<file path="config.mk">
export PLATFORM = asap7
export DESIGN_NAME = mult_div_unit
export DESIGN_NICKNAME = d
export VERILOG_FILES = /design/src/rtl/mult_div_unit_pkg.sv /design/src/rtl/mult_div_unit_add_sub.sv /design/src/rtl/mult_div_unit.sv
export SDC_FILE = /design/constraint.sdc
export NUM_CORES = 1
export LEC_CHECK = 0
export BUFFER_PORTS_ARGS = -buffer_cell BUFx2_ASAP7_75t_R
export CELL_PAD_IN_SITES_DETAIL_PLACEMENT = 1
export CELL_PAD_IN_SITES_GLOBAL_PLACEMENT = 1
export CORE_MARGIN = 1.5
export CORE_UTILIZATION = 45
export CORNER = TC
export DETAILED_ROUTE_END_ITERATION = 8
export PLACE_DENSITY = 0.81
export SETUP_SLACK_MARGIN = 20.0
export SYNTH_ARGS = -nofsm -noshare
export SYNTH_HDL_FRONTEND = slang
export SYNTH_HIERARCHICAL = 1
export SYNTH_MINIMUM_KEEP_SIZE = 0
export SYNTH_SLANG_ARGS = --single-unit
</file>
<file path="constraint.sdc">
# times in ps, capacitances in fF
create_clock -name clk -period 780 [get_ports clk]
set_input_delay 39 -clock clk [delete_from_list [all_inputs] [get_ports clk]]
set_output_delay 39 -clock clk [all_outputs]
set_load 5 [all_outputs]
</file>
<file path="src/rtl/mult_div_unit_pkg.sv">
// Shared op codes, state encoding and sizing helper for the MIPS multiply/divide unit.
package mult_div_unit_pkg;

   localparam logic [1:0] OP_MULTU = 2'b00;
   localparam logic [1:0] OP_MULT  = 2'b01;
   localparam logic [1:0] OP_DIVU  = 2'b10;
   localparam logic [1:0] OP_DIV   = 2'b11;

   typedef enum logic [1:0] {
      IDLE,
      CALC,
      FIX
   } state_e;

   function automatic int unsigned clog2(input int unsigned v);
      int unsigned r;
      r = 0;
      while ((1 << r) < v) r = r + 1;
      return r;
   endfunction

endpackage

</file>
<file path="src/rtl/mult_div_unit_add_sub.sv">
// n-bit adder/subtractor: s = x + y when subOrCin is 0, s = x - y when it is 1.
module nBitAddSub #(
   parameter int unsigned n = 8
) (
   input  logic [n-1:0] x,
   input  logic [n-1:0] y,
   input  logic         subOrCin,
   output logic [n-1:0] s,
   output logic         cout
);

   always_comb begin
      {cout, s} = {1'b0, x} + {1'b0, y ^ {n{subOrCin}}} + {{n{1'b0}}, subOrCin};
   end

endmodule

</file>
<file path="src/rtl/mult_div_unit.sv">
// Sequential MULT/MULTU/DIV/DIVU unit: one shared add/subtract datapath, N iterations per op,
// results written to HI/LO together with a one-cycle done pulse.
module mult_div_unit
   import mult_div_unit_pkg::*;
#(
   parameter int unsigned N = 32
) (
   input  logic         clk,
   input  logic         rstN,
   input  logic         start,
   input  logic [1:0]   op,
   input  logic [N-1:0] a,
   input  logic [N-1:0] b,
   output logic         busy,
   output logic         done,
   output logic [N-1:0] hi,
   output logic [N-1:0] lo,
   output logic         divByZero
);

   localparam int unsigned CW = clog2(N);
   localparam logic [CW-1:0] LastIter = CW'(N - 1);

   state_e          state_q, state_d;
   logic            div_q, div_d;
   logic            neg_q, neg_d;
   logic            sign_a_q, sign_a_d;
   logic            bz_q, bz_d;
   logic [CW-1:0]   cnt_q, cnt_d;
   logic [N-1:0]    acc_q, acc_d;
   logic [N-1:0]    mq_q, mq_d;
   logic [N-1:0]    md_q, md_d;
   logic [N-1:0]    a_raw_q, a_raw_d;
   logic [N-1:0]    hi_q, hi_d;
   logic [N-1:0]    lo_q, lo_d;
   logic            busy_q, busy_d;
   logic            done_q, done_d;
   logic            dz_q, dz_d;

   logic            op_div;
   logic            op_signed;
   logic [N-1:0]    abs_a;
   logic [N-1:0]    abs_b;
   logic [N:0]      add_x;
   logic [N:0]      add_y;
   logic [N:0]      add_s;
   logic            add_cout;
   logic [N:0]      mul_part;
   logic [2*N-1:0]  prod;

   assign op_div    = (op == OP_DIVU) || (op == OP_DIV);
   assign op_signed = (op == OP_MULT) || (op == OP_DIV);
   assign abs_a     = (op_signed && a[N-1]) ? -a : a;
   assign abs_b     = (op_signed && b[N-1]) ? -b : b;

   // Multiply adds with both operands moved up one place so the carry out lands on cout;
   // divide subtracts the divisor from the left-shifted remainder.
   assign add_x = div_q ? {acc_q, mq_q[N-1]} : {acc_q, 1'b0};
   assign add_y = div_q ? {1'b0, md_q} : {md_q, 1'b0};

   nBitAddSub #(
      .n(N + 1)
   ) u_add_sub (
      .x       (add_x),
      .y       (add_y),
      .subOrCin(div_q),
      .s       (add_s),
      .cout    (add_cout)
   );

   assign mul_part = mq_q[0] ? {add_cout, add_s[N:1]} : {1'b0, acc_q};
   assign prod     = {acc_q, mq_q};

   always_comb begin
      state_d  = state_q;
      div_d    = div_q;
      neg_d    = neg_q;
      sign_a_d = sign_a_q;
      bz_d     = bz_q;
      cnt_d    = cnt_q;
      acc_d    = acc_q;
      mq_d     = mq_q;
      md_d     = md_q;
      a_raw_d  = a_raw_q;
      hi_d     = hi_q;
      lo_d     = lo_q;
      busy_d   = busy_q;
      done_d   = 1'b0;
      dz_d     = dz_q;
      unique case (state_q)
         IDLE: begin
            if (start) begin
               state_d  = CALC;
               div_d    = op_div;
               neg_d    = op_signed && (a[N-1] ^ b[N-1]);
               sign_a_d = op_signed && a[N-1];
               bz_d     = op_div && (b == '0);
               cnt_d    = '0;
               acc_d    = '0;
               mq_d     = op_div ? abs_a : abs_b;
               md_d     = op_div ? abs_b : abs_a;
               a_raw_d  = a;
               busy_d   = 1'b1;
               dz_d     = 1'b0;
            end
         end
         CALC: begin
            if (div_q) begin
               // Negative trial (sign bit set) keeps the shifted remainder.
               acc_d = add_s[N] ? {acc_q[N-2:0], mq_q[N-1]} : add_s[N-1:0];
               mq_d  = {mq_q[N-2:0], ~add_s[N]};
            end else begin
               acc_d = mul_part[N:1];
               mq_d  = {mul_part[0], mq_q[N-1:1]};
            end
            cnt_d = cnt_q + CW'(1);
            if (cnt_q == LastIter) state_d = FIX;
         end
         FIX: begin
            if (!div_q) begin
               {hi_d, lo_d} = neg_q ? -prod : prod;
            end else if (bz_q) begin
               hi_d = a_raw_q;
               lo_d = '1;
            end else begin
               hi_d = sign_a_q ? -acc_q : acc_q;
               lo_d = neg_q ? -mq_q : mq_q;
            end
            dz_d    = bz_q;
            done_d  = 1'b1;
            busy_d  = 1'b0;
            state_d = IDLE;
         end
         default: state_d = IDLE;
      endcase
   end

   always_ff @(posedge clk or negedge rstN) begin
      if (!rstN) begin
         state_q  <= IDLE;
         div_q    <= 1'b0;
         neg_q    <= 1'b0;
         sign_a_q <= 1'b0;
         bz_q     <= 1'b0;
         cnt_q    <= '0;
         acc_q    <= '0;
         mq_q     <= '0;
         md_q     <= '0;
         a_raw_q  <= '0;
         hi_q     <= '0;
         lo_q     <= '0;
         busy_q   <= 1'b0;
         done_q   <= 1'b0;
         dz_q     <= 1'b0;
      end else begin
         state_q  <= state_d;
         div_q    <= div_d;
         neg_q    <= neg_d;
         sign_a_q <= sign_a_d;
         bz_q     <= bz_d;
         cnt_q    <= cnt_d;
         acc_q    <= acc_d;
         mq_q     <= mq_d;
         md_q     <= md_d;
         a_raw_q  <= a_raw_d;
         hi_q     <= hi_d;
         lo_q     <= lo_d;
         busy_q   <= busy_d;
         done_q   <= done_d;
         dz_q     <= dz_d;
      end
   end

   assign busy      = busy_q;
   assign done      = done_q;
   assign hi        = hi_q;
   assign lo        = lo_q;
   assign divByZero = dz_q;

endmodule

</file>
Word-level counts from Yosys, hierarchy flattened. Index checks and enable logic that the tools add are counted.

Flip-flop bits (word level): 206. Bits of input ports: 69. Output and inout bits: 67. Logic and storage cells: 79.

Add/subtract/negate cells: 8. Eq/ne operators: 8. Mux-type cells: 31. Bitwise gates (word level): 3. Reductions and logical operators: 14.

Operators with widths (number): $mux W32 (15); $neg A32 Y32 (4); $pmux W32 S2 (2); $mux W33 (2); $mux W64 (1); $neg A64 Y64 (1); $add A33 B33 Y34 (1); $add A34 B1 Y34 (1); $xor A33 B33 Y33 (1); $logic_not A32 Y1 (1); $pmux W5 S2 (1); $reduce_and A2 Y1 (4); $eq A2 B2 Y1 const B (3); $add A5 B1 Y5 const B (1); $eq A5 B5 Y1 const B (1); $mux W5 (1); $eq A2 B1 Y1 const B (2); $logic_and A1 B1 Y1 (4); $mux W1 (4); $mux W2 (2); $ne A2 B2 Y1 const B (2); $pmux W1 S2 (2); $pmux W2 S2 (1); $reduce_bool A2 Y1 (2); other kinds (4) (5).

Longest topological paths before layout. Gate-level depths: netlist of the first run.

Depth in word-level cells: 7. Gate-level depth with buffers: 23. Depth with buffers taken out: 16.

By module. The synthesis of the first run kept the hierarchy.

By module, submodules not included: mult_div_unit (instances 1, cells each 1954, area an instance 253.021 µm², seq. area each 78.090 µm²); nBitAddSub (instances 1, cells each 545, area an instance 59.720 µm², seq. area each 0.000 µm²).

Least setup slack after synthesis of the first run. OpenSTA, ideal clock, no wires.

Path type: reg2reg. From: reg div_q. To: reg acc_q[6]. Library setup time: 26.5 ps. Arrival time: 850.0 ps. Data required time: 753.5 ps. Setup slack: -96.5 ps. Stages on the path, launching flop included: 24. Path buffers: 8. Clock period less this slack: 876.5 ps. Path through: DFFASRHQNx1 > INVx1 > BUFx2 > BUFx2 > BUFx2 > BUFx3 > BUFx2 > BUFx2 > BUFx2 > XOR2x2 > FAx1 > NAND2x1 > MAJx2 > AO32x2 > OA211x2 > OA211x2 > OR4x1 > OA211x2 > INVx1 > BUFx2 > NAND2x1 > OA211x2 > OR3x1 > OAI21x1.

Longest elaborated chain between the ends: 7. Elaborated cells on any way between the ends: 9. Classes of those cells: add/sub (2); mux (6); bitwise (1).

RTL lines: from (decl) (RTL line mult_div_unit.sv:25) `logic div_q, div_d;`; from (signal assigned) (RTL line mult_div_unit.sv:157) `div_q <= div_d;`; $mux W33 (RTL line mult_div_unit.sv:59) `assign add_y = div_q ? {1'b0, md_q} : {md_q, 1'b0};`; $xor A33 B33 Y33 (RTL line mult_div_unit_add_sub.sv:13) `{cout, s} = {1'b0, x} + {1'b0, y ^ {n{subOrCin}}} + {{n{1'b0}}, subOrCin};`; $add A33 B33 Y34 (RTL line mult_div_unit_add_sub.sv:13); $add A34 B1 Y34 * (RTL line mult_div_unit_add_sub.sv:13); via add_s[32] (RTL line mult_div_unit.sv:46) `logic [N:0] add_s;`; $mux W32 * (RTL line mult_div_unit.sv:110) `acc_d = add_s[N] ? {acc_q[N-2:0], mq_q[N-1]} : add_s[N-1:0];`; $mux W32 * (RTL line mult_div_unit.sv:108) `if (div_q) begin`; $pmux W32 S2 * (RTL line mult_div_unit.sv:90) `unique case (state_q)`; to (signal assigned) (RTL line mult_div_unit.sv:146) `acc_q <= '0;`; to (signal assigned) (RTL line mult_div_unit.sv:162) `acc_q <= acc_d;`; to (decl) (RTL line mult_div_unit.sv:30) `logic [N-1:0] acc_q, acc_d;`.

The timed path passes the listed nets; every way through them passes the cells marked *. A chain may end at the register's enable or synchronous reset.

Worst setup path in the final report of the first run.
From: reg div_q. To: reg acc_q[0].

Longest elaborated chain between the ends: 7. Elaborated cells on any way between the ends: 9. Classes of those cells: add/sub (2); mux (6); bitwise (1).

RTL lines: $mux W33 (RTL line mult_div_unit.sv:59); via add_y[29] (RTL line mult_div_unit.sv:45) `logic [N:0] add_y;`; $xor A33 B33 Y33 (RTL line mult_div_unit_add_sub.sv:13); $add A33 B33 Y34 (RTL line mult_div_unit_add_sub.sv:13); $add A34 B1 Y34 (RTL line mult_div_unit_add_sub.sv:13); via add_s[32] (RTL line mult_div_unit.sv:46); $mux W32 (RTL line mult_div_unit.sv:110); $mux W32 (RTL line mult_div_unit.sv:108); $pmux W32 S2 (RTL line mult_div_unit.sv:90).

The timed path passes the listed nets, and every way through them passes these cells.

==> flow_summary.ini, run 1 <==
[sta]
finalClockSkew_ps = 9.59
drv_slew = 123
hold_viol = 0
timing.setup.tns_ps = 0
finalSetupViolCount = 0
rsz0062_at_grt = false
worst_pin_slew_ps = 398
slew_headroom = -0.244
period_share = 0.969
layout_min_cycle_time_ps = 756
timing.fmax_ghz = 1.32

[cts]
cts_tree = built
clock_path_buffers = 3
cts_resized = 0
cts.clk_slew.worst_paths_ps = 19
root_buffer = BUFx8
clock-sinks = 206
numCtsBuffers = 14
htree_num_levels = 1
clk_latency_ps = 87

[floorplan]
io_pins = 136
coreArea_sq_um = 689
die_area_sq_um = 862
die_h_um = 29.4
start_util = 0.454
die_w_um = 29.4
num_rows = 97

[global_route]
grt_pass1_vias = 23500
grt_pass1_wl_mm = 14.6
grt_max_degree = 140
track_usage = 0.135
overflow = 0

[place]
postPlaceCellArea_sq_um = 328
dp_cells = 2922
hpwl_mm = 7.74
numPortBuffers = 135
place_congestion = 0.632

[power]
p_switching_mw = 2.16
power_density_nw_per_um2 = 13300
seq_power_share = 0.166
swShare = 0.484
ir_worst_vdd_uv = 8940
combPwrFrac = 0.775
p_leak_nw = 240
p_int_mw = 2.30
pwr-share-clk = 0.058

[route]
viasPerCell = 8.88
drt-total-wl_mm = 10.1
first_iter_violations = 890
wl_per_cell_um = 3.38
drt-pass1-iter-count = 6
dr_total_vias = 26500
drc = 0
ant_nets = 0

[synthesis]
synthCells = 2499
syn_area_sq_um = 313
synth_top_cell_by_area = DFFASRHQNx1
synth-seq-cells = 206
synth_top_area_frac = 0.250
async_flop_share = 1.00
yosys_most_used_dff = DFFASRHQNx1
synth.distinct_cells = 52
synth_warnings = 33
netlist_top_cells_area = DFFASRHQNx1 (25%), XNOR2x2 (9.4%), AO21x1 (7.6%), NAND2x1 (5.1%), OA211x2 (4.7%)
avgSynthCellArea_sq_um = 0.125
seq_area_frac_synth = 0.250

[status]
status = complete, but fails checks
violations = slew limit

[final_layout]
diodes = 0
finalInstanceArea_sq_um = 336
utilization = 0.488
fin_nets = 2808
fillCellCount = 4781
syn_to_final_growth_pct = 7.55
fin_cells = 2988
drive_gt1_frac = 0.350

[setup_path]
worstSetupPathType = flop to flop
cp.required_ps = 845
crit_fanout = 139
worstPathArrival_ps = 820
start_kind = flop
worstSetupEndpointType = flop

[run]
maxCapViolCount = 0

[worst_hold_path]
hold_path.class = input pin to async pin
## synthesized netlist by cell type (all sizes together) (65+ instances only)
cell,n
AO221,77
XNOR2,184
OA21,104
AND3,91
OAI21,65
BUF,202
OA211,126
NAND2,183
INV,209
AND2,144
OR3,77
AO21,271
AND4,79
NOR2,90
DFFASRHQN,206
## stage by stage
step,power [mW],setup WS (ps),hold slack (ps)
2_1_floorplan,3.72,18.6,17.8
3_3_place_gp,4.09,76.2,47.4
3_5_place_dp,4.15,53.8,47.9
4_1_cts,4.41,53.6,0.334
5_1_grt,4.60,40.6,0.854
6_report,4.46,24.5,2.99
## power groups by stage
stage | clock (mW) | combinational, mW | sequential [mW]
2_1_floorplan | 0 | 3.11 | 0.619
6_report | 0.261 | 3.46 | 0.743
5_1_grt | 0.270 | 3.58 | 0.749
4_1_cts | 0.261 | 3.41 | 0.738
3_3_place_gp | 0 | 3.34 | 0.740
3_5_place_dp | 0 | 3.40 | 0.745
## placed cells by master, fill, tap and decap left out, drive strengths merged, types with 9 or more instances in the layout
cell	synthesis	routed
DFFASRHQN	206	206
AO32	28	28
AOI22	45	45
TIEHI	1	206
AND3	91	91
AND5	17	17
OR2	58	58
NAND2	183	183
OAI21	65	65
OR4	39	39
XOR2	36	36
NOR2	90	90
AO31	9	9
NAND3	15	15
AO21	271	271
AND2	144	144
XNOR2	184	184
AOI211	17	17
OA31	15	15
AO221	77	77
OR3	77	77
OAI22	10	10
BUF	202	240
AOI21	43	43
OA211	126	126
OR5	13	13
OA21	104	104
INV	209	212
AND4	79	79
## critical path: stages (launching register included)
cell and delay, ps:
DFFASRHQNx1 76, BUFx10 39, NAND2x1 47, OA21x2 37, XNOR2x2 48, AND3x1 20
AO21x1 28, AND3x1 28, NAND2x1 22, NAND2x1 15, OR4x1 38, OA211x2 49
INVx4 57, NAND2x1 20, OA211x2 40, OR3x1 33, OAI21x1 10
## final cells by class
type                            instances  area, sq um  area share
Inverter                              209         9.27      0.0276
Clock inverter                          3        0.277    0.000824
Tie cell                              206         9.01      0.0268
Clock buffer                           20         5.21      0.0155
Sequential cell                       206         78.1       0.232
Multi-Input combinational cell       1881          210       0.625
Tap cell                              243         7.09      0.0211
Timing Repair Buffer                  220         17.2      0.0511
## worst paths after layout
path | to | slack (ps) | cells past startpoint | start
max | acc_q[0] | 24 | 16 | div_q
min | acc_q[27] | 3 | 4 | rstN
max reg2reg | acc_q[0] | 24 | 16 | div_q
min reg2reg | lo[17] | 57 | 1 | lo[17]
max in group asynchronous | mq_q[14] | 662 | 4 | rstN
min in group clk | a_raw_q[18] | 5 | 3 | a[18]
## sequential cells by signal, indices dropped and copies added, names as in the netlist
name       flops
neg_q          1
cnt_q          5
hi            32
done           1
md_q          32
a_raw_q       32
state_q        2
sign_a_q       1
busy           1
div_q          1
divByZero      1
lo            32
bz_q           1
mq_q          32
acc_q         32
## per-layer routing
layer  wire length [um]  track usage  up-vias  share of wire
M5                  338       0.0284       10          0.033
M4                 1390       0.0442      256           0.14
M6                    1    0.0000708        4       0.000099
M7                    2     0.000194        -        0.00020
M2                 3420        0.305    14900           0.34
M3                 4950        0.277     2187           0.49
M1                    -            -     9216              -
## cell families after synthesis
group                    Yosys count  share of synthesized area
AO/OA/AOI/OAI                    844                      0.314
AND/OR/NAND/NOR                  810                      0.242
buffers and inverters            411                     0.0780
XOR/XNOR                         220                      0.113
flip-flops                       206                      0.250
adder cells (fa/ha/maj)            7                    0.00317
other                              1                   0.000140
## timing repair
item | 4_1_cts | 5_1_grt
hold buffers | 40 | 0
setup endpoints to repair | 0 | 30
hold endpoints to repair | 53 | 0
setup buffers | 0 | 3
Note: power is estimated with default switching activity, not from simulation.
==> run 2, diff against run 1 <==
- PLACE_DENSITY: 0.81 -> default
- PLACE_DENSITY_LB_ADDON: default -> 0.25
==> run 2 against run 1 <==
  * The flow now finishes without violations
  * Critical path depth is 2 lower
  * Non-clock buffer count is 5 lower
  * Worst setup slack better by 12 ps
  * First-iteration DRC count is 1.7% lower
  * Die area stayed put
  * Largest cell class unchanged
==> flow_summary.ini, run 2 (same netlist as run 1, synthesis figures left out) <==
[global_route]
grt_pass1_wl_mm = 14.5
track_usage = 0.135
grt_pass1_vias = 23500
overflow = 0
grt_max_degree = 96

[final_layout]
utilization = 0.489
layout_commonest_cell = AO21x1
finalInstanceArea_sq_um = 337
fin_nets = 2805
drive_gt1_frac = 0.349
syn_to_final_growth_pct = 7.76
fillCellCount = 4763
layout_common_cells = AO21x1 (271), DFFASRHQNx1 (206), TIEHIx1 (206)
fin_cells = 2987
diodes = 0

[power]
ir_worst_vdd_uv = 8160
p_leak_nw = 241
power_density_nw_per_um2 = 13400

[place]
pre_cts_ws_ps = 50.1
postPlaceCellArea_sq_um = 327
dp_cells = 2921
numPortBuffers = 135
hpwl_mm = 7.87
place_congestion = 0.645

[route]
dr_total_vias = 26500
m2_length_mm = 3.60
drt-pass1-iter-count = 5
ant_nets = 0
m4WireLength_mm = 1.32
wl_m3_mm = 4.93
viasPerCell = 8.88
drt-total-wl_mm = 10.2
wl_per_cell_um = 3.40
drc = 0
first_iter_violations = 875

[sta]
timing.fmax_ghz = 1.34
hold_viol = 0
timing.setup.tns_ps = 0
period_share = 0.954
layout_min_cycle_time_ps = 744
worst_pin_slew_ps = 252
rsz0062_at_grt = false
drv_slew = 0
slew_headroom = 0.211
finalClockSkew_ps = 9.44
fin_ws_ps = 36.0
finalSetupViolCount = 0

[floorplan]
die_w_um = 29.4
start_util = 0.454
die_h_um = 29.4
num_rows = 97
io_pins = 136
coreArea_sq_um = 689
die_area_sq_um = 862

[cts]
htree_num_levels = 1
post-cts-setup-buffers = 0
clock-sinks = 206
root_buffer = BUFx8
cts.clk_slew.worst_paths_ps = 16
clk_latency_ps = 87
cts_tree = built
numCtsBuffers = 16
clock_path_buffers = 3

[setup_path]
crit_fanout = 71
slowest_stage = BUFx3
worstPathArrival_ps = 804
crit_chain = BUFx4 -> BUFx3 -> AND2x2 -> XNOR2x2 -> XNOR2x2 -> INVx1 -> AO21x1 -> OA21x2 -> OA211x2 -> INVx4 -> NAND2x1 -> OA211x2 -> OR3x1 -> OAI21x1
cp.required_ps = 840
worstSetupEndpointType = flop
start_kind = flop
worstSetupPathType = flop to flop
crit_path_max_incr_delay_ps = 93

[run]
maxCapViolCount = 0

[status]
status = finished, final reports clean

[worst_hold_path]
hold_path.class = input pin to flop
[run 2: per-layer routing]
metal / track usage / up-vias / share of wire
M1: - / 9212 / -
M2: 0.319 / 15000 / 0.35
M3: 0.276 / 2078 / 0.49
M4: 0.0379 / 198 / 0.13
M5: 0.0258 / 2 / 0.030
M6: 0 / 0 / 0
M7: 0 / - / 0
[run 2: timing repair]
item | CTS | global route
gates resized for setup | 0 | 1
hold endpoints to repair | 79 | 0
hold buffers | 39 | 0
endpoints found under the setup margin | 0 | 15
[run 2: report_power, final]
part	internal [mW]	leakage [nW]	switching, mW	total [mW]
Sequential	0.522	34.5	0.227	0.748
Combinational	1.64	197	1.84	3.48
Clock	0.155	9.62	0.133	0.287
[run 2: area by class of cell]
cell class,count,area (sq um),area share
clock buffers,21,5.54,0.0164
clock inverters,6,1.12,0.00333
inverters,209,9.27,0.0275
multi-input cells,1881,210,0.624
flip-flops and latches,206,78.1,0.232
well taps,243,7.09,0.0210
tie cells,206,9.01,0.0267
repair buffers,215,16.7,0.0495
[run 2: final timing paths]
path	start	to	slack [ps]	cells after the start
max in group asynchronous	rstN	a_raw_q[26]	682	3
min in group asynchronous	rstN	mq_q[15]	9	3
setup / recovery	div_q	acc_q[20]	36	14
setup reg to reg	div_q	acc_q[20]	36	14
hold / removal	a[28]	a_raw_q[28]	2	3
hold reg to reg	lo[15]	lo[15]	57	1
[run 2: worst max-delay path: cells and delay by family (launching register included)]
family | cells | cell delay, ps
xor gates and xnor gates | 2 | 73
DFF | 1 | 91
and+or+nand+nor | 3 | 100
AOI/OAI and AO/OA | 5 | 132
buffers and inverters | 4 | 249
[run 2: metrics by stage]
step	hold slack [ps]	power (mW)
after global placement	56.9	4.12
after CTS	0.337	4.47
final	2.48	4.51
after detailed placement	57.4	4.18
after floorplan	17.8	3.72
after global routing	0.553	4.65
==> run 3, diff against run 2 <==
- PLACE_DENSITY_LB_ADDON: 0.25 -> 0.08
==> run 3 against run 2 <==
  * Fmax rose by 0.67%
  * Critical path depth did not move
  * Wire length rose by 2.0%
  * Global-route usage rose by 0.27 points
  * Clock-buffer cell count rose by 1
  * Worst hold slack got worse by 1.0 ps
  * Sequential cell count did not move
  * Largest power group unchanged
==> flow_summary.ini, run 3 (same netlist as run 1, synthesis figures left out) <==
[worst_hold_path]
hold_end = md_q[0]
hold_path.class = input pin to flop
hold_start = b[0]
holdPathStages = 4

[sta]
layout_min_cycle_time_ps = 739
hold_slack_ps = 1.45
timing.setup.tns_ps = 0
slew_headroom = 0.212
rsz0062_at_grt = false
hold_viol = 0
period_share = 0.948
finalClockSkew_ps = 12.5
timing.fmax_ghz = 1.35
finalSetupViolCount = 0
fin_ws_ps = 40.9
worst_pin_slew_ps = 252
drv_slew = 0

[setup_path]
worstSetupEndpointType = flop
cp.required_ps = 837
reg2reg_slack_ps = 41
crit-reg2reg-launch = div_q
crit_fanout = 63
ff2ff_path_depth = 14
r2r_end = acc_q[21]
start_kind = flop
worstSetupPathType = flop to flop
worstPathArrival_ps = 797
crit_path_start = div_q

[cts]
clock_path_buffers = 3
cts_tree = built
htree_num_levels = 1
post-cts-setup-buffers = 0
clock-sinks = 206
numCtsBuffers = 15
cts.clk_slew.worst_paths_ps = 24
clk_latency_ps = 91
root_buffer = BUFx8

[floorplan]
io_pins = 136
start_util = 0.454
num_rows = 97
coreArea_sq_um = 689
die_w_um = 29.4
die_h_um = 29.4
die_area_sq_um = 862

[final_layout]
fillCellCount = 4764
fin_nets = 2809
finalInstanceArea_sq_um = 337
layout_common_cells = AO21x1 (271), DFFASRHQNx1 (206), TIEHIx1 (206)
utilization = 0.489
fin_cells = 2991
syn_to_final_growth_pct = 7.76
diodes = 0
layout_commonest_cell = AO21x1
drive_gt1_frac = 0.350

[route]
drt-pass1-iter-count = 4
dr_total_vias = 26300
viasPerCell = 8.80
drc = 0
drt-total-wl_mm = 10.4
ant_nets = 0
wl_per_cell_um = 3.46
first_iter_violations = 770

[place]
pre_cts_ws_ps = 50.1
dp_cells = 2923
place_congestion = 0.637
hpwl_mm = 8.03
numPortBuffers = 135
postPlaceCellArea_sq_um = 328

[global_route]
grt_pass1_vias = 23300
grt_pass1_wl_mm = 14.8
grt_max_degree = 99
overflow = 0
track_usage = 0.138

[power]
p_leak_nw = 241
seq_power_share = 0.166
pwr-share-clk = 0.061
p_total_mw = 4.48
ir_worst_vdd_uv = 7620
power_density_nw_per_um2 = 13300
swShare = 0.486
p_switching_mw = 2.18
combPwrFrac = 0.773
p_int_mw = 2.30

[run]
maxCapViolCount = 0

[status]
status = finished, final reports clean
==> run 3: power groups by stage <==
| stage | Sequential (mW) | Clock (mW) | Combinational [mW] |
|---|---|---|---|
| final | 0.742 | 0.275 | 3.46 |
| after global routing | 0.751 | 0.286 | 3.58 |
| after CTS | 0.736 | 0.277 | 3.43 |
| after detailed placement | 0.743 | 0 | 3.42 |
| after global placement | 0.739 | 0 | 3.38 |
| after floorplan | 0.619 | 0 | 3.11 |
==> run 3: cell type report <==
cell class	count	area (sq um)	share of cell area
repair buffers	220	17.2	0.0512
clock inverters	4	0.671	0.00199
multi-input cells	1881	210	0.624
inverters	209	9.27	0.0275
flip-flops and latches	206	78.1	0.232
clock buffers	22	5.42	0.0161
well taps	243	7.09	0.0210
tie cells	206	9.01	0.0267
==> run 3: per-layer routing <==
metal / wire length [um] / GRT usage / up-vias
M7: 0 / 0 / -
M6: 0 / 0 / 0
M5: 304 / 0.0266 / 2
M4: 1080 / 0.0334 / 195
M3: 5020 / 0.280 / 1775
M2: 3950 / 0.331 / 15100
M1: - / - / 9221
==> run 3: how the worst max path moves through the flow <==
stage / to / cells past startpoint
2_1_floorplan: acc_q[20] / 23
3_3_place_gp: acc_q[19] / 14
3_5_place_dp: acc_q[21] / 14
4_1_cts: acc_q[11] / 14
5_1_grt: acc_q[1] / 14
6_report: acc_q[21] / 14
==> run 3: worst max-delay path, stage by stage (launching register included) <==
cell	delay [ps]
DFFASRHQNx1	100
INVx5	33
BUFx3	57
INVx2	56
BUFx6f	48
AO221x1	43
AO32x1	44
AO221x2	47
OR4x1	38
OA211x2	49
INVx4	63
NAND2x1	18
OA211x2	39
OR3x1	33
OAI21x1	9
==> run 3: repair_timing <==
item | CTS | global route
hold endpoints to repair | 88 | 2
hold buffers | 41 | 1
setup endpoints to repair | 0 | 20
